--- config.mk ---
export PLATFORM = asap7
export DESIGN_NAME = run_ctrl
export DESIGN_NICKNAME = d
export VERILOG_FILES = /design/src/rtl/run_ctrl.sv
export SDC_FILE = /design/constraint.sdc
export NUM_CORES = 1
export LEC_CHECK = 0
export ABC_AREA = 1
export BUFFER_PORTS_ARGS = -buffer_cell BUFx2_ASAP7_75t_R
export CAP_MARGIN = 20
export CORE_MARGIN = 3
export CORE_UTILIZATION = 62
export CORNER = BC
export DETAILED_ROUTE_END_ITERATION = 7
export PLACE_DENSITY = 0.86
export RECOVER_POWER = 100
export SETUP_SLACK_MARGIN = 50.0
export SLEW_MARGIN = 20
export SYNTH_ARGS = -nofsm -noshare
export SYNTH_HDL_FRONTEND = slang
export SYNTH_SLANG_ARGS = --single-unit
--- constraint.sdc ---
# times in ps, capacitances in fF
create_clock -name clk -period 430 [get_ports clk]
set_input_delay 129 -clock clk [delete_from_list [all_inputs] [get_ports clk]]
set_output_delay 129 -clock clk [all_outputs]
set_load 2 [all_outputs]
--- src/rtl/run_ctrl.sv ---
// Purpose : sequences a run of cfg_a operations to a datapath, with cfg_b idle cycles between them.
// Latency : first op_valid one cycle after start is sampled; all outputs are registered.
// Backpres: op_valid/op_index hold until op_ready; with RUN_CTRL_TIMEOUT_EN a long stall aborts the run.
//
// Ports
//   clk, rst            : clock; synchronous active-high reset
//   start               : one-cycle run request (honoured only in IDLE or DONE)
//   cfg_a, cfg_b        : operation count and inter-operation gap, latched with start
//   op_valid, op_index  : operation offer and its zero-based index (index reads 0 when not valid)
//   op_ready            : datapath accepts the offered operation
//   busy, done, timeout : run in progress / run complete / run aborted by stall timeout
//
// Optional feature macro: RUN_CTRL_TIMEOUT_EN
//   defined   -> stall counter aborts the run after TIMEOUT consecutive stalled ISSUE cycles
//   undefined -> no stall counter, timeout is tied to 0, ISSUE waits on op_ready forever

module run_ctrl #(
  parameter int CW      = 32,
  parameter int TIMEOUT = 1000
) (
  input  logic          clk,
  input  logic          rst,
  input  logic          start,
  input  logic [CW-1:0] cfg_a,
  input  logic [CW-1:0] cfg_b,
  output logic          op_valid,
  input  logic          op_ready,
  output logic [CW-1:0] op_index,
  output logic          busy,
  output logic          done,
  output logic          timeout
);

  typedef enum logic [1:0] {
    IDLE  = 2'd0,
    ISSUE = 2'd1,
    GAP   = 2'd2,
    DONE  = 2'd3
  } state_e;

  localparam logic [CW-1:0] ONE = CW'(1);

  state_e        state_q, state_d;
  logic [CW-1:0] a_q, a_d;          // latched operation count
  logic [CW-1:0] b_q, b_d;          // latched gap length
  logic [CW-1:0] idx_q, idx_d;      // index of the operation being offered
  logic [CW-1:0] gap_q, gap_d;      // cycles already spent in GAP
  logic          valid_q, valid_d;
  logic [CW-1:0] index_q, index_d;
  logic          busy_q, busy_d;
  logic          done_q, done_d;

  // Comparing against A-1 (never computing idx+1 == A) keeps A = 2^CW-1
  // free of wrap: idx never needs to exceed A-1.
  logic last_op;
  logic gap_end;
  assign last_op = (idx_q == (a_q - ONE));
  assign gap_end = (gap_q == (b_q - ONE));

`ifdef RUN_CTRL_TIMEOUT_EN
  localparam logic [CW-1:0] STALL_LAST = CW'(TIMEOUT - 1);

  logic [CW-1:0] stall_q, stall_d;  // consecutive stalled ISSUE cycles
  logic          to_q, to_d;
`else
  // TIMEOUT only matters when the stall timeout is compiled in.
  logic unused_timeout_param;
  assign unused_timeout_param = (TIMEOUT == 0);
`endif

  always_comb begin
    state_d = state_q;
    a_d     = a_q;
    b_d     = b_q;
    idx_d   = idx_q;
    gap_d   = gap_q;
    valid_d = valid_q;
    index_d = index_q;
    busy_d  = busy_q;
    done_d  = done_q;
`ifdef RUN_CTRL_TIMEOUT_EN
    stall_d = stall_q;
    to_d    = to_q;
`endif

    case (state_q)
      IDLE, DONE: begin
        if (start) begin
          a_d   = cfg_a;
          b_d   = cfg_b;
          idx_d = '0;
          gap_d = '0;
`ifdef RUN_CTRL_TIMEOUT_EN
          stall_d = '0;
          to_d    = 1'b0;
`endif
          if (cfg_a != '0) begin
            state_d = ISSUE;
            valid_d = 1'b1;
            index_d = '0;
            busy_d  = 1'b1;
            done_d  = 1'b0;
          end else begin
            // Empty run: straight to DONE, busy never rises.
            state_d = DONE;
            valid_d = 1'b0;
            index_d = '0;
            busy_d  = 1'b0;
            done_d  = 1'b1;
          end
        end
      end

      ISSUE: begin
        if (op_ready) begin
`ifdef RUN_CTRL_TIMEOUT_EN
          stall_d = '0;
`endif
          if (last_op) begin
            state_d = DONE;
            valid_d = 1'b0;
            index_d = '0;
            busy_d  = 1'b0;
            done_d  = 1'b1;
          end else begin
            idx_d = idx_q + ONE;
            if (b_q == '0) begin
              // Back-to-back: offer the next operation immediately.
              index_d = idx_q + ONE;
            end else begin
              state_d = GAP;
              gap_d   = '0;
              valid_d = 1'b0;
              index_d = '0;
            end
          end
        end
`ifdef RUN_CTRL_TIMEOUT_EN
        else if (stall_q == STALL_LAST) begin
          // This cycle is the TIMEOUT-th consecutive stall: abort.
          state_d = DONE;
          stall_d = '0;
          valid_d = 1'b0;
          index_d = '0;
          busy_d  = 1'b0;
          done_d  = 1'b1;
          to_d    = 1'b1;
        end else begin
          stall_d = stall_q + ONE;
        end
`endif
      end

      GAP: begin
        // Entered with gap_q = 0, so leaving at gap_q = B-1 gives exactly B cycles.
        if (gap_end) begin
          state_d = ISSUE;
          gap_d   = '0;
          valid_d = 1'b1;
          index_d = idx_q;
        end else begin
          gap_d = gap_q + ONE;
        end
      end

      default: begin
        state_d = IDLE;
        valid_d = 1'b0;
        index_d = '0;
        busy_d  = 1'b0;
        done_d  = 1'b0;
      end
    endcase
  end

  always_ff @(posedge clk) begin
    if (rst) begin
      state_q <= IDLE;
      a_q     <= '0;
      b_q     <= '0;
      idx_q   <= '0;
      gap_q   <= '0;
      valid_q <= 1'b0;
      index_q <= '0;
      busy_q  <= 1'b0;
      done_q  <= 1'b0;
`ifdef RUN_CTRL_TIMEOUT_EN
      stall_q <= '0;
      to_q    <= 1'b0;
`endif
    end else begin
      state_q <= state_d;
      a_q     <= a_d;
      b_q     <= b_d;
      idx_q   <= idx_d;
      gap_q   <= gap_d;
      valid_q <= valid_d;
      index_q <= index_d;
      busy_q  <= busy_d;
      done_q  <= done_d;
`ifdef RUN_CTRL_TIMEOUT_EN
      stall_q <= stall_d;
      to_q    <= to_d;
`endif
    end
  end

  assign op_valid = valid_q;
  assign op_index = index_q;
  assign busy     = busy_q;
  assign done     = done_q;
`ifdef RUN_CTRL_TIMEOUT_EN
  assign timeout  = to_q;
`else
  assign timeout  = 1'b0;
`endif

endmodule

After elaboration in Yosys (flattened, before gate mapping):

Index checks and enable logic that the tools add are counted.

* flip-flop bits (word level): 165
* input port bits: 68
* output and inout port bits: 36
* logic and storage cells: 72

* add/sub/neg operators: 4
* equal/unequal tests: 12
* multiplexer cells: 36
* reductions and logical operators: 11

Operator list (number)
* $mux W32: 11
* $pmux W32 S3: 2
* $add A32 B1 Y32 const B: 2
* $eq A32 B32 Y1: 2
* $pmux W32 S2: 1
* $sub A32 B1 Y32 const B: 2
* $logic_not A32 Y1: 1
* $reduce_bool A32 Y1: 1
* $reduce_and A4 Y1: 4
* $mux W1: 12
* $mux W2: 6
* $ne A2 B2 Y1 const B: 6
* $pmux W2 S3: 1
* $eq A2 B2 Y1 const B: 2
* $pmux W1 S2: 2
* $ne A3 B3 Y1 const B: 1
* $pmux W1 S3: 1
* $reduce_and A3 Y1: 1
* $eq A2 B1 Y1 const B: 1
* $logic_not A2 Y1: 1
* $reduce_and A2 Y1: 1
* $reduce_bool A2 Y1: 1
* $reduce_or A2 Y1: 1

Longest topological paths before layout:

Gate-level depths: netlist of the first run.

* word-level depth: 5
* gate-level depth with buffers: 19
* depth with buffers taken out: 17

Worst setup path after synthesis of the first run:

No wires, ideal clock.

* path type: register to register
* start: register b_q[0]
* end: register index_q[20] (netlist: op_index[20])
* library setup time: 15.2 ps
* arrival: 306.7 ps
* required time: 414.8 ps
* slack: 108.1 ps
* stages on the path, launching flop included: 18
* path buffers: 2
* period minus slack after synthesis: 321.9 ps
* path through: DFFHQNx1 NAND2x2 NOR2x2 NAND2x2 NOR2x2 NAND3x1 OAI21x1 NOR2x1 NOR2x1 INVx1 NOR2x1 NAND2x1 OAI21x1 NAND2x2 BUFx6f BUFx12f NOR2x2 NOR2x2

* longest elaborated chain between the ends: 5
* elaborated cells on any way between the ends: 9
* those cells by class: add/sub (1); eq/ne (2); mux (4); reduce/logical (2)

Ends and longest elaborated chain
* start: declaration: RTL line 45 `logic [CW-1:0] b_q, b_d;`
* start signal: assignment: RTL line 180 `b_q <= '0;`
* start signal: assignment: RTL line 194 `b_q <= b_d;`
* branches (longest 5 deep; another with $sub A32 B1 Y32)
* end signal: assignment: RTL line 198 `index_q <= index_d;`
* end: declaration: RTL line 49 `logic [CW-1:0] index_q, index_d;`

Parallel ways; which one is timed is not known. The select of a mux whose other input is x is not followed.
A chain may end at the register's enable or synchronous reset.

Final worst setup path of the first run:

* start: register a_q[0]
* end: register gap_q[25]

* longest elaborated chain between the ends: 4

Ends and longest elaborated chain
* start: declaration: RTL line 44 `logic [CW-1:0] a_q, a_d;`
* start signal: assignment: RTL line 179 `a_q <= '0;`
* start signal: assignment: RTL line 193 `a_q <= a_d;`
* $sub A32 B1 Y32: RTL line 57 `assign last_op = (idx_q == (a_q - ONE));`
* $eq A32 B32 Y1: RTL line 57
* $ne A2 B2 Y1 (no source line)
* $reduce_and A4 Y1 (no source line)
* end signal: assignment: RTL line 196 `gap_q <= gap_d;`
* end: declaration: RTL line 47 `logic [CW-1:0] gap_q, gap_d;`

No other way between the ends.

==> run summary, run 1 <==
wire length on M3 - 2110 µm
routed length on M2 - 1350 µm
gr usage total - 0.0848
Wirelength per Cell - 2.21 µm
worst skew pair latency - 66 ps
total CTS buffers - 17
crit path max-delay cell type - BUFx2
layer with the highest usage - M3
# setup viols final - 0
ANT nets after route - 0
GRT M3 Usage - 0.188
antenna diode count - 0
Setup Crit Path Kind - register to register
NumNets Final - 1,727
dpl hpwl - 3160 µm
vias in the first global route - 12,243
Leakage Power - 125 nW
sequential-to-total area share from yosys stat - 0.256
Clock Path Buffers - 2
crit start category - register
Final Wtd Congestion - 0.574
H-tree levels - 4
library cells used by synthesis - 35
I/O pin cnt - 104
Root Buffer - BUFx4
Mapped Nets - 1,663
Worst Max-Slew Pin Slew - 193 ps
CP Max Fanout - 32
crit end category - register
number of buffers added on ports - 102
cell mode on critical path - NOR2x1
share of cells above drive strength 1 - 0.252
crit-path cells - NAND2x2 -> NOR2x1 -> NAND2x2 -> NOR2x2 -> BUFx2 -> NOR2x1 -> NOR2x1 -> NAND2x1 -> NOR2x1 -> NAND2x1 -> NOR2x1 -> NAND3x1 -> NOR3x1 -> BUFx2 -> OAI21x1 -> AOI21x1
#FFs+latches synth - 165
CTS tree - done
status - complete, no violations
std cell rows - 63
Rel. slew slack - 0.397
DRC Markers - 0
clk_skew - 5.49 ps
M4 Routed Length - 352 µm
first-pass GRT wire length - 6130 µm
DRT Pass-1 Iters - 6
Post-Synthesis Cell Area - 188 µm²
Tot Pwr - 3.37 mW
period utilization - 0.921
VDD IR max - 6010 µV
Area growth syn-to-layout - 6.89%
cell area power density - 16,800 nW/µm²
fmax - 2.52 GHz
CTS Sinks - 165
number of DRC markers in iteration 0 - 389
Synth Flop Type - DFFHQNx1
DRT Wirelength - 3970 µm
Setup TNS - 0 ps
RSZ-0062 raised after global routing - yes
Syn Area/Cell - 0.118 µm²
delay of the slowest critical-path stage - 61 ps
die outline area - 547 µm²
Max Transition Viols Final - 0
Chip Height - 23.4 µm
max-cap violations - 0
post-synthesis cell count - 1,595
M4 track demand over resource - 0.0254
Fin. Hold Viols - 0
Core ar. - 295 µm²
Yosys Warn Count - 1
die width - 23.4 µm
final period demand of the worst path - 396 ps
vias - 13,073
Initial Util - 0.636
Global Route M2 Usage - 0.169
Clock transition at path regs - 15 ps
worst path required time - 487 ps
crit path DAT - 454 ps
ys async rst share - 0
grt ovf - 0
largest net degree at the start of global routing - 68
Hold WC Path Type - register to register
via/cell ratio - 7.27
## registers in the layout (all words and copies together), names as in the netlist
name      cells
op_index     32
done          1
state_q       2
a_q          32
idx_q        32
op_valid      1
gap_q        32
busy          1
b_q          32
## report_power, final
part,internal (mW),switching [mW]
Sequential,0.810,0.188
Clock,0.298,0.250
Combinational,0.746,1.07
Total,1.85,1.51
## area by class of cell
cell class | instances | area, µm²
tap | 126 | 3.67
inverter | 204 | 8.97
clock inverter | 10 | 1.63
timing repair buffer | 125 | 9.65
multi-input combinational | 1145 | 124
fill | 1538 | 94.3
clock buffer | 22 | 4.34
sequential | 165 | 48.2
tie | 1 | 0.0437
## cells in the mapped netlist, types with 6 or more instances
cell / n / area, µm²
AOI21x1: 90 / 10.5
NAND3x1: 46 / 7.38
OAI21x1: 104 / 12.1
NAND2x2: 7 / 1.02
OA21x2: 9 / 0.919
OAI22x1: 15 / 2.19
DFFHQNx1: 165 / 48.1
AO21x1: 59 / 5.16
NOR3x1: 10 / 1.60
NAND2x1: 280 / 24.5
OR3x1: 9 / 0.787
AND2x2: 33 / 2.89
OR4x1: 14 / 1.43
XOR2x2: 79 / 12.7
AND4x1: 7 / 0.714
BUFx3: 12 / 1.05
NOR2x2: 29 / 4.23
AND3x1: 41 / 3.59
BUFx6f: 7 / 1.02
NOR2x1: 202 / 17.7
OA211x2: 64 / 7.46
AND5x1: 6 / 0.700
BUFx2: 58 / 4.23
INVx1: 202 / 8.84
XNOR2x2: 21 / 3.37
## path summary, 6_finish.rpt
path | startpoint | to | slack (ps) | cells after the start
setup / recovery | a_q[0] | gap_q[25] | 34 | 16
hold / removal | idx_q[3] | idx_q[3] | 42 | 1
setup reg to reg | a_q[0] | gap_q[25] | 34 | 16
hold reg to reg | idx_q[3] | idx_q[3] | 42 | 1
## stage by stage
step	instances	worst slack (ps)	area, µm²	util	hold WS, ps
2_1_floorplan	1595	108	188	-	39.7
3_3_place_gp	1761	64.9	194	0.657	42.6
3_5_place_dp	1761	59.6	194	0.657	42.0
4_1_cts	1793	56.3	200	0.677	42.2
5_1_grt	1798	25.0	201	0.680	42.9
6_report	1798	33.9	201	0.680	42.3
## kinds of logic (layout without fill, tap and decap cells)
logic type | Yosys count | in the layout | share of synthesized area
and+or+nand+nor | 695 | 695 | 0.361
AOI/OAI and AO/OA | 350 | 350 | 0.212
buffers and inverters | 284 | 361 | 0.0847
DFF | 165 | 165 | 0.256
xor gates and xnor gates | 100 | 100 | 0.0855
other | 1 | 1 | 0.000233
## cell usage in the layout (no fill, tap or decap), types with 11 or more instances in the layout
cell type / instances
AND2x2: 33
AND3x1: 41
AO21x1: 59
AOI21x1: 90
BUFx10: 17
BUFx2: 111
BUFx3: 11
DFFHQNx1: 159
INVx1: 201
NAND2x1: 274
NAND2x2: 13
NAND3x1: 46
NOR2x1: 200
NOR2x2: 31
OA211x2: 64
OAI21x1: 104
OAI22x1: 15
OR4x1: 14
XNOR2x2: 21
XOR2x2: 79
## routing by layer
| metal | part of all wire | vias to the layer above |
|---|---|---|
| M7 | 0 | - |
| M2 | 0.34 | 7028 |
| M1 | - | 5257 |
| M3 | 0.53 | 667 |
| M6 | 0 | 0 |
| M5 | 0.040 | 4 |
| M4 | 0.089 | 117 |
## worst max-delay path: cells and delay by family, from the launching register on
kind	cells	cell delay [ps]
AO/OA/AOI/OAI	2	36
buffers and inverters	2	84
AND/OR/NAND/NOR	12	202
flip-flops	1	48
## repair_timing
action,4_1_cts,5_1_grt
endpoints found under the setup margin,0,38
gates resized for setup,0,20
hold buffers,0,0
setup buffers,0,5
Note: power is estimated with default switching activity, not from simulation.
==> inputs of run 2 (changes only) <==
--- a/config.mk
+++ b/config.mk
@@ -5,16 +5,16 @@
 export SDC_FILE = /design/constraint.sdc
 export NUM_CORES = 1
 export LEC_CHECK = 0
-export ABC_AREA = 1
 export BUFFER_PORTS_ARGS = -buffer_cell BUFx2_ASAP7_75t_R
 export CAP_MARGIN = 20
 export CORE_MARGIN = 3
-export CORE_UTILIZATION = 62
+export CORE_UTILIZATION = 61
 export CORNER = BC
 export DETAILED_ROUTE_END_ITERATION = 7
 export PLACE_DENSITY = 0.86
 export RECOVER_POWER = 100
 export SETUP_SLACK_MARGIN = 50.0
+export SKIP_LAST_GASP = 1
 export SLEW_MARGIN = 20
 export SYNTH_ARGS = -nofsm -noshare
 export SYNTH_HDL_FRONTEND = slang
==> run 2 against run 1 <==
Maximum frequency is 0.97% lower. Critical path depth is 6 lower. Cell count is 15% lower. Final area is 10% lower. Count of clock-buffer cells in the layout stayed put. Total power is 14% lower. Via count is 3.0% higher. Clock power is 20% higher. Critical path type unchanged. Largest cell class unchanged.
==> run summary, run 2 <==
Root Buffer - BUFx4
final period demand of the worst path - 400 ps (+3.90 ps)
number of DRC markers in iteration 0 - 462 (+19%)
#FFs+latches synth - 165 (unchanged)
area of placed instances - 171 µm² (-12%)
via/cell ratio - 8.83 (+21%)
die outline area - 508 µm² (-7.2%)
Leakage Power - 117 nW (-6.8%)
ANT nets after route - 0 (unchanged)
die width - 22.5 µm (-3.7%)
CTS Sinks - 165 (unchanged)
DRT Pass-1 Iters - 4 (-2)
period utilization - 0.930 (+0.00906)
H-tree levels - 4 (unchanged)
top-area cell type share of the netlist area - 0.288 (+0.0321)
hold slack - 44.1 ps (+1.83 ps)
gr usage total - 0.0939 (+0.00907)
Post-Synthesis Cell Area - 167 µm² (-11%)
grt ovf - 0 (unchanged)
cell area power density - 16,100 nW/µm² (-3.8%)
crit-path cells - AND5x1 -> AND5x1 -> AND5x1 -> XNOR2x2 -> OR4x1 -> OR3x1 -> BUFx2 -> OA21x2 -> OR3x1 -> AOI21x1
worst path required time - 479 ps (-9 ps)
clk_skew - 6.78 ps (+1.29 ps)
# setup viols final - 0 (unchanged)
Clock Path Buffers - 2 (unchanged)
Multi-input gate area - 105 µm² (-16%)
post-route setup slack - 30.0 ps (-3.90 ps)
Yosys top cell by area - DFFHQNx1
delay of the slowest critical-path stage - 53 ps (-8 ps)
antenna diode count - 0 (unchanged)
wire length on M3 - 1840 µm (-13%)
Area growth syn-to-layout - 7.68%
Pint - 1.81 mW (-2.3%)
status - complete, no violations
crit path max-delay cell type - DFFHQNx1
sequential-to-total area share from yosys stat - 0.288 (+0.0321)
Max Transition Viols Final - 0 (unchanged)
Fin. Hold Viols - 0 (unchanged)
I/O pin cnt - 104 (unchanged)
R2R Path Start - a_q[15]
vias in the first global route - 11,441 (-6.6%)
DRT Wirelength - 4190 µm (+5.5%)
Psw - 1.09 mW (-28%)
Chip Height - 22.5 µm (-3.7%)
crit end category - register
Synth Flop Type - DFFHQNx1
std cell rows - 60 (-4.8%)
NumNets Final - 1,461 (-15%)
commonest non-fill, non-tap cell in the layout - DFFHQNx1
cts hold-fix bufs - 0 (unchanged)
CP Max Fanout - 16 (-50%)
fill cell count - 1,319 (-14%)
M4 Routed Length - 737 µm (+110%)
most frequent cells in the layout - DFFHQNx1, OA211x2, INVx1
Setup Crit Path Kind - register to register
Setup TNS - 0 ps (unchanged)
dpl hpwl - 3020 µm (-4.5%)
Reg power frac - 0.323 (+0.026)
Yosys Warn Count - 1 (unchanged)
FF-to-FF setup slack - 30 ps (-4 ps)
post-synthesis cell count - 1,344 (-16%)
Placed Cells - 1,485 (-16%)
Syn Area/Cell - 0.124 µm² (+5.5%)
Tot Pwr - 2.90 mW (-14%)
Clock transition at path regs - 15 ps (about the same)
number of buffers added on ports - 102 (unchanged)
Logic pwr share - 0.450 (-0.091)
RSZ-0062 raised after global routing - no
Initial Util - 0.625 (-0.0113)
Clock power frac - 0.227 (+0.064)
worst slack, placed - 33.1 ps (-26.5 ps)
library cells used by synthesis - 44 (+26%)
fin area - 180 µm² (-10%)
final core utilization - 0.673 (-0.00710)
fmax - 2.50 GHz (-0.97%)
max-cap violations - 0 (unchanged)
Core ar. - 267 µm² (-9.5%)
crit start category - register
top post-synthesis cells by count - DFFHQNx1, OA211x2, INVx1, AND3x1, NAND2x1
Reg2Reg Depth - 10 (-6)
Rel. slew slack - 0.340 (-0.0567)
vias - 13,467 (+3.0%)
crit path DAT - 449 ps (-5 ps)
Crit. Startpoint - a_q[15]
Sequential cell area - 48.1 µm² (-0.15%)
DRC Markers - 0 (unchanged)
final std cells w/o fill - 1,526 (-15%)
VDD IR max - 8220 µV (+37%)
top-count cell post-synth - DFFHQNx1
first-pass GRT wire length - 6280 µm (+2.4%)
routed length on M2 - 1570 µm (+16%)
top post-synthesis cells by area - DFFHQNx1, OA211x2, AND3x1
Setup crit end - busy
Wirelength per Cell - 2.74 µm (+24%)
Hold WC Path Type - register to register
worst skew pair latency - 66 ps (about the same)
largest net degree at the start of global routing - 61 (-10%)
Final Wtd Congestion - 0.590 (+2.7%)
Switching Share - 0.375 (-0.0738)
share of cells above drive strength 1 - 0.355 (+0.103)
Mapped Nets - 1,412 (-15%)
worst flop-to-flop path endpoint - busy
CTS tree - done
cell mode on critical path - AND5x1
total CTS buffers - 17 (unchanged)
ys async rst share - 0 (unchanged)
Worst Max-Slew Pin Slew - 211 ps (+18.1 ps)
## run 2: cell count changes in the layout (fill, tap and decap cells not counted), moves of 31 or more
cell / delta
NAND2x1: -182
NOR2x1: -156
OAI21x1: -81
INVx1: -79
OA211x2: +76
OR3x1: +71
XOR2x2: -61
AND3x1: +60
AOI21x1: -49
AND4x1: +42
NAND3x1: -39
XNOR2x2: +34
NOR2x2: -31
OR2x2: +31
## run 2: power groups by stage
stage / sequential [mW] / combinational (mW) / clock (mW)
after floorplan: 0.911 / 1.15 / 0
after global placement: 0.949 / 1.25 / 0
after detailed placement: 0.951 / 1.26 / 0
after CTS: 0.932 / 1.28 / 0.658
after global routing: 0.942 / 1.35 / 0.675
final: 0.936 / 1.30 / 0.659
## run 2: kinds of logic (layout without fill, tap and decap cells)
kind of cell,Yosys count,count (layout),share of synthesized area
buffers and inverters,231,290,0.0857
AO/OA/AOI/OAI,355,357,0.262
AND/OR/NAND/NOR,517,518,0.292
other,1,1,0.000262
flip-flops,165,165,0.288
XOR/XNOR,74,74,0.0712
adder cells (fa/ha/maj),1,1,0.000787
## run 2: critical path, delay by kind of cell, from the launching register on
kind / cells / cell delay (ps)
compound gates: 2 / 45
buf+inv: 1 / 39
flops: 1 / 53
xor+xnor: 1 / 28
simple gates: 6 / 208
## run 2: worst min-delay path by stage
stage	to	depth (start not counted)	start	slack (ps)
4_1_cts	op_index[1]	1	op_index[1]	44
5_1_grt	busy	3	busy	46
3_3_place_gp	busy	3	busy	43
6_report	busy	3	busy	44
3_5_place_dp	op_index[17]	1	op_index[17]	44
2_1_floorplan	op_index[17]	1	op_index[17]	41
## run 2: routing by layer
layer,vias to the layer above,share of wire,track usage
M5,2,0.0093,0.0110
M7,-,0,0
M1,4994,-,-
M3,1243,0.44,0.167
M2,7168,0.37,0.233
M4,60,0.18,0.0478
M6,0,0,0
## run 2: what timing repair did
item,in CTS,in global routing
endpoints found under the setup margin,35,34
pin swaps,2,1
setup buffers,6,0
resized for setup,1,6
cloned,1,2
## run 2: area by class of cell
cell class	count	area share
Clock buffer	22	0.0298
Clock inverter	10	0.0124
Inverter	123	0.0300
Multi-Input combinational cell	950	0.583
Sequential cell	165	0.268
Tap cell	120	0.0195
Tie cell	1	0.000244
Timing Repair Buffer	135	0.0571
==> inputs of run 3 (changes only) <==
--- a/config.mk
+++ b/config.mk
@@ -8,10 +8,11 @@
 export BUFFER_PORTS_ARGS = -buffer_cell BUFx2_ASAP7_75t_R
 export CAP_MARGIN = 20
 export CORE_MARGIN = 3
-export CORE_UTILIZATION = 61
+export CORE_UTILIZATION = 33
 export CORNER = BC
 export DETAILED_ROUTE_END_ITERATION = 7
-export PLACE_DENSITY = 0.86
+export GPL_TIMING_DRIVEN = 0
+export PLACE_DENSITY = 0.54
 export RECOVER_POWER = 100
 export SETUP_SLACK_MARGIN = 50.0
 export SKIP_LAST_GASP = 1
==> run 3 against run 2 <==
Largest power group unchanged. Core utilization shrank 29 points. Register-to-register slack is essentially flat. Sequential share of layout area shrank 1.1 points.
==> run summary, run 3 (same netlist as run 2, synthesis figures left out) <==
Leakage Power - 124 nW (+6.5%)
hold slack - 44.7 ps (+0.577 ps)
Wirelength per Cell - 3.05 µm (+11%)
H-tree levels - 4 (unchanged)
die width - 28.5 µm (+26%)
# setup viols final - 0 (unchanged)
status - complete, no violations
RSZ-0062 raised after global routing - no
crit path DAT - 454 ps (+5 ps)
commonest non-fill, non-tap cell in the layout - BUFx2
first-pass GRT wire length - 7180 µm (+14%)
share of cells above drive strength 1 - 0.393 (+0.0377)
Fin. Hold Viols - 0 (unchanged)
NumNets Final - 1,535 (+5.1%)
gr usage total - 0.0731 (-0.0208)
I/O pin cnt - 104 (unchanged)
worst slack, placed - 42.5 ps (+9.43 ps)
largest net degree at the start of global routing - 17 (-72%)
cell area power density - 16,300 nW/µm² (+0.80%)
Multi-input gate area - 104 µm² (-0.21%)
period utilization - 0.931 (about the same)
final period demand of the worst path - 400 ps (+0.135 ps)
worst skew pair latency - 68 ps (+2 ps)
Chip Height - 28.5 µm (+26%)
Final Wtd Congestion - 0.595 (+0.90%)
Clock transition at path regs - 12 ps (-3 ps)
Clock Path Buffers - 2 (unchanged)
CTS Sinks - 165 (unchanged)
cts hold-fix bufs - 0 (unchanged)
cell mode on critical path - BUFx2
DRT Pass-1 Iters - 4 (unchanged)
vias - 13,650 (+1.4%)
vias in the first global route - 11,886 (+3.9%)
std cell rows - 82 (+37%)
Tot Pwr - 3.05 mW (+5.4%)
crit start category - register
fill cell count - 2,480 (+88%)
fmax - 2.50 GHz (about the same)
Buf+Inv Stages, Crit Path - 3 (+2)
crit-path cells - BUFx2 -> AND4x1 -> AND5x1 -> AND5x1 -> XNOR2x2 -> OR3x1 -> OR5x1 -> OA21x2 -> BUFx2 -> OA31x2 -> BUFx2 -> AND2x2
delay of the slowest critical-path stage - 45 ps (-9 ps)
Rel. slew slack - 0.727 (+0.387)
Initial Util - 0.336 (-0.289)
CTS tree - done
DRT Wirelength - 5020 µm (+20%)
Setup TNS - 0 ps (unchanged)
antenna diode count - 0 (unchanged)
CP Max Fanout - 10 (-6)
Max Transition Viols Final - 0 (unchanged)
grt ovf - 0 (unchanged)
number of DRC markers in iteration 0 - 290 (-37%)
clk_skew - 12.3 ps (+5.54 ps)
number of buffers added on ports - 102 (unchanged)
crit path max-delay cell type - OR5x1
Core ar. - 496 µm² (+86%)
Area growth syn-to-layout - 12.6%
Hold WC Path Type - register to register
Setup Crit Path Kind - register to register
max-cap violations - 0 (unchanged)
die outline area - 811 µm² (+60%)
ANT nets after route - 0 (unchanged)
Sequential cell area - 48.2 µm² (+0.12%)
CP top delay family - simple AND/OR/NAND/NOR gates
Root Buffer - BUFx8
via/cell ratio - 8.30 (-5.9%)
DRC Markers - 0 (unchanged)
most frequent cells in the layout - BUFx2, DFFHQNx1, OA211x2
VDD IR max - 4320 µV (-47%)
dpl hpwl - 3950 µm (+31%)
post-route setup slack - 29.8 ps (-0.135 ps)
worst path required time - 484 ps (+5 ps)
Worst Max-Slew Pin Slew - 87.4 ps (-124 ps)
total CTS buffers - 17 (unchanged)
crit end category - register
==> run 3: final timing paths <==
kind	from	to	slack, ps	cells after the start
worst min register to register	op_index[26]	op_index[26]	45	1
worst max-delay path	b_q[18]	gap_q[26]	30	12
worst min-delay path	op_index[26]	op_index[26]	45	1
worst max register to register	b_q[18]	gap_q[26]	30	12
==> run 3: worst reg2reg max path, delay by kind of cell (launching register included) <==
| family | cells | stage delay [ps] |
|---|---|---|
| compound gates | 2 | 54 |
| buf+inv | 3 | 74 |
| simple gates | 6 | 195 |
| flops | 1 | 35 |
| xor+xnor | 1 | 29 |
==> run 3: timing repair <==
item,in CTS,in global routing
gates resized for setup,3,22
pin swaps,0,3
setup buffers,0,2
endpoints found under the setup margin,21,83
==> run 3: metal layers <==
layer  part of all wire  GRT usage  wire length (µm)  vias to the layer above
M4                 0.12     0.0385               584                      106
M1                    -          -                 -                     5135
M7                    0          0                 0                        -
M6               0.0020          0                10                        2
M3                 0.41      0.124              2060                      845
M5                0.029     0.0190               144                        4
M2                 0.44      0.178              2220                     7558
==> run 3: power by group <==
part           total [mW]  internal [mW]  leakage, nW  switching [mW]
clock network       0.770          0.472         7.71           0.298
logic                1.37          0.658         89.6           0.707
registers           0.919          0.790         27.0           0.130
==> run 3: cell type report <==
class	instances	area share
multi-input cells	947	0.556
flip-flops and latches	165	0.257
plain buffers	108	0.0460
repair buffers	104	0.0405
clock buffers	21	0.0354
inverters	123	0.0286
well taps	164	0.0255
clock inverters	11	0.0109
tie cells	1	0.000233
==> run 3: stage by stage <==
stage | area, µm² | instances | utilization
after floorplan | 167 | 1344 | -
after global placement | 179 | 1610 | 0.361
after detailed placement | 179 | 1610 | 0.361
after CTS | 188 | 1642 | 0.378
after global routing | 188 | 1644 | 0.379
final | 188 | 1644 | 0.379
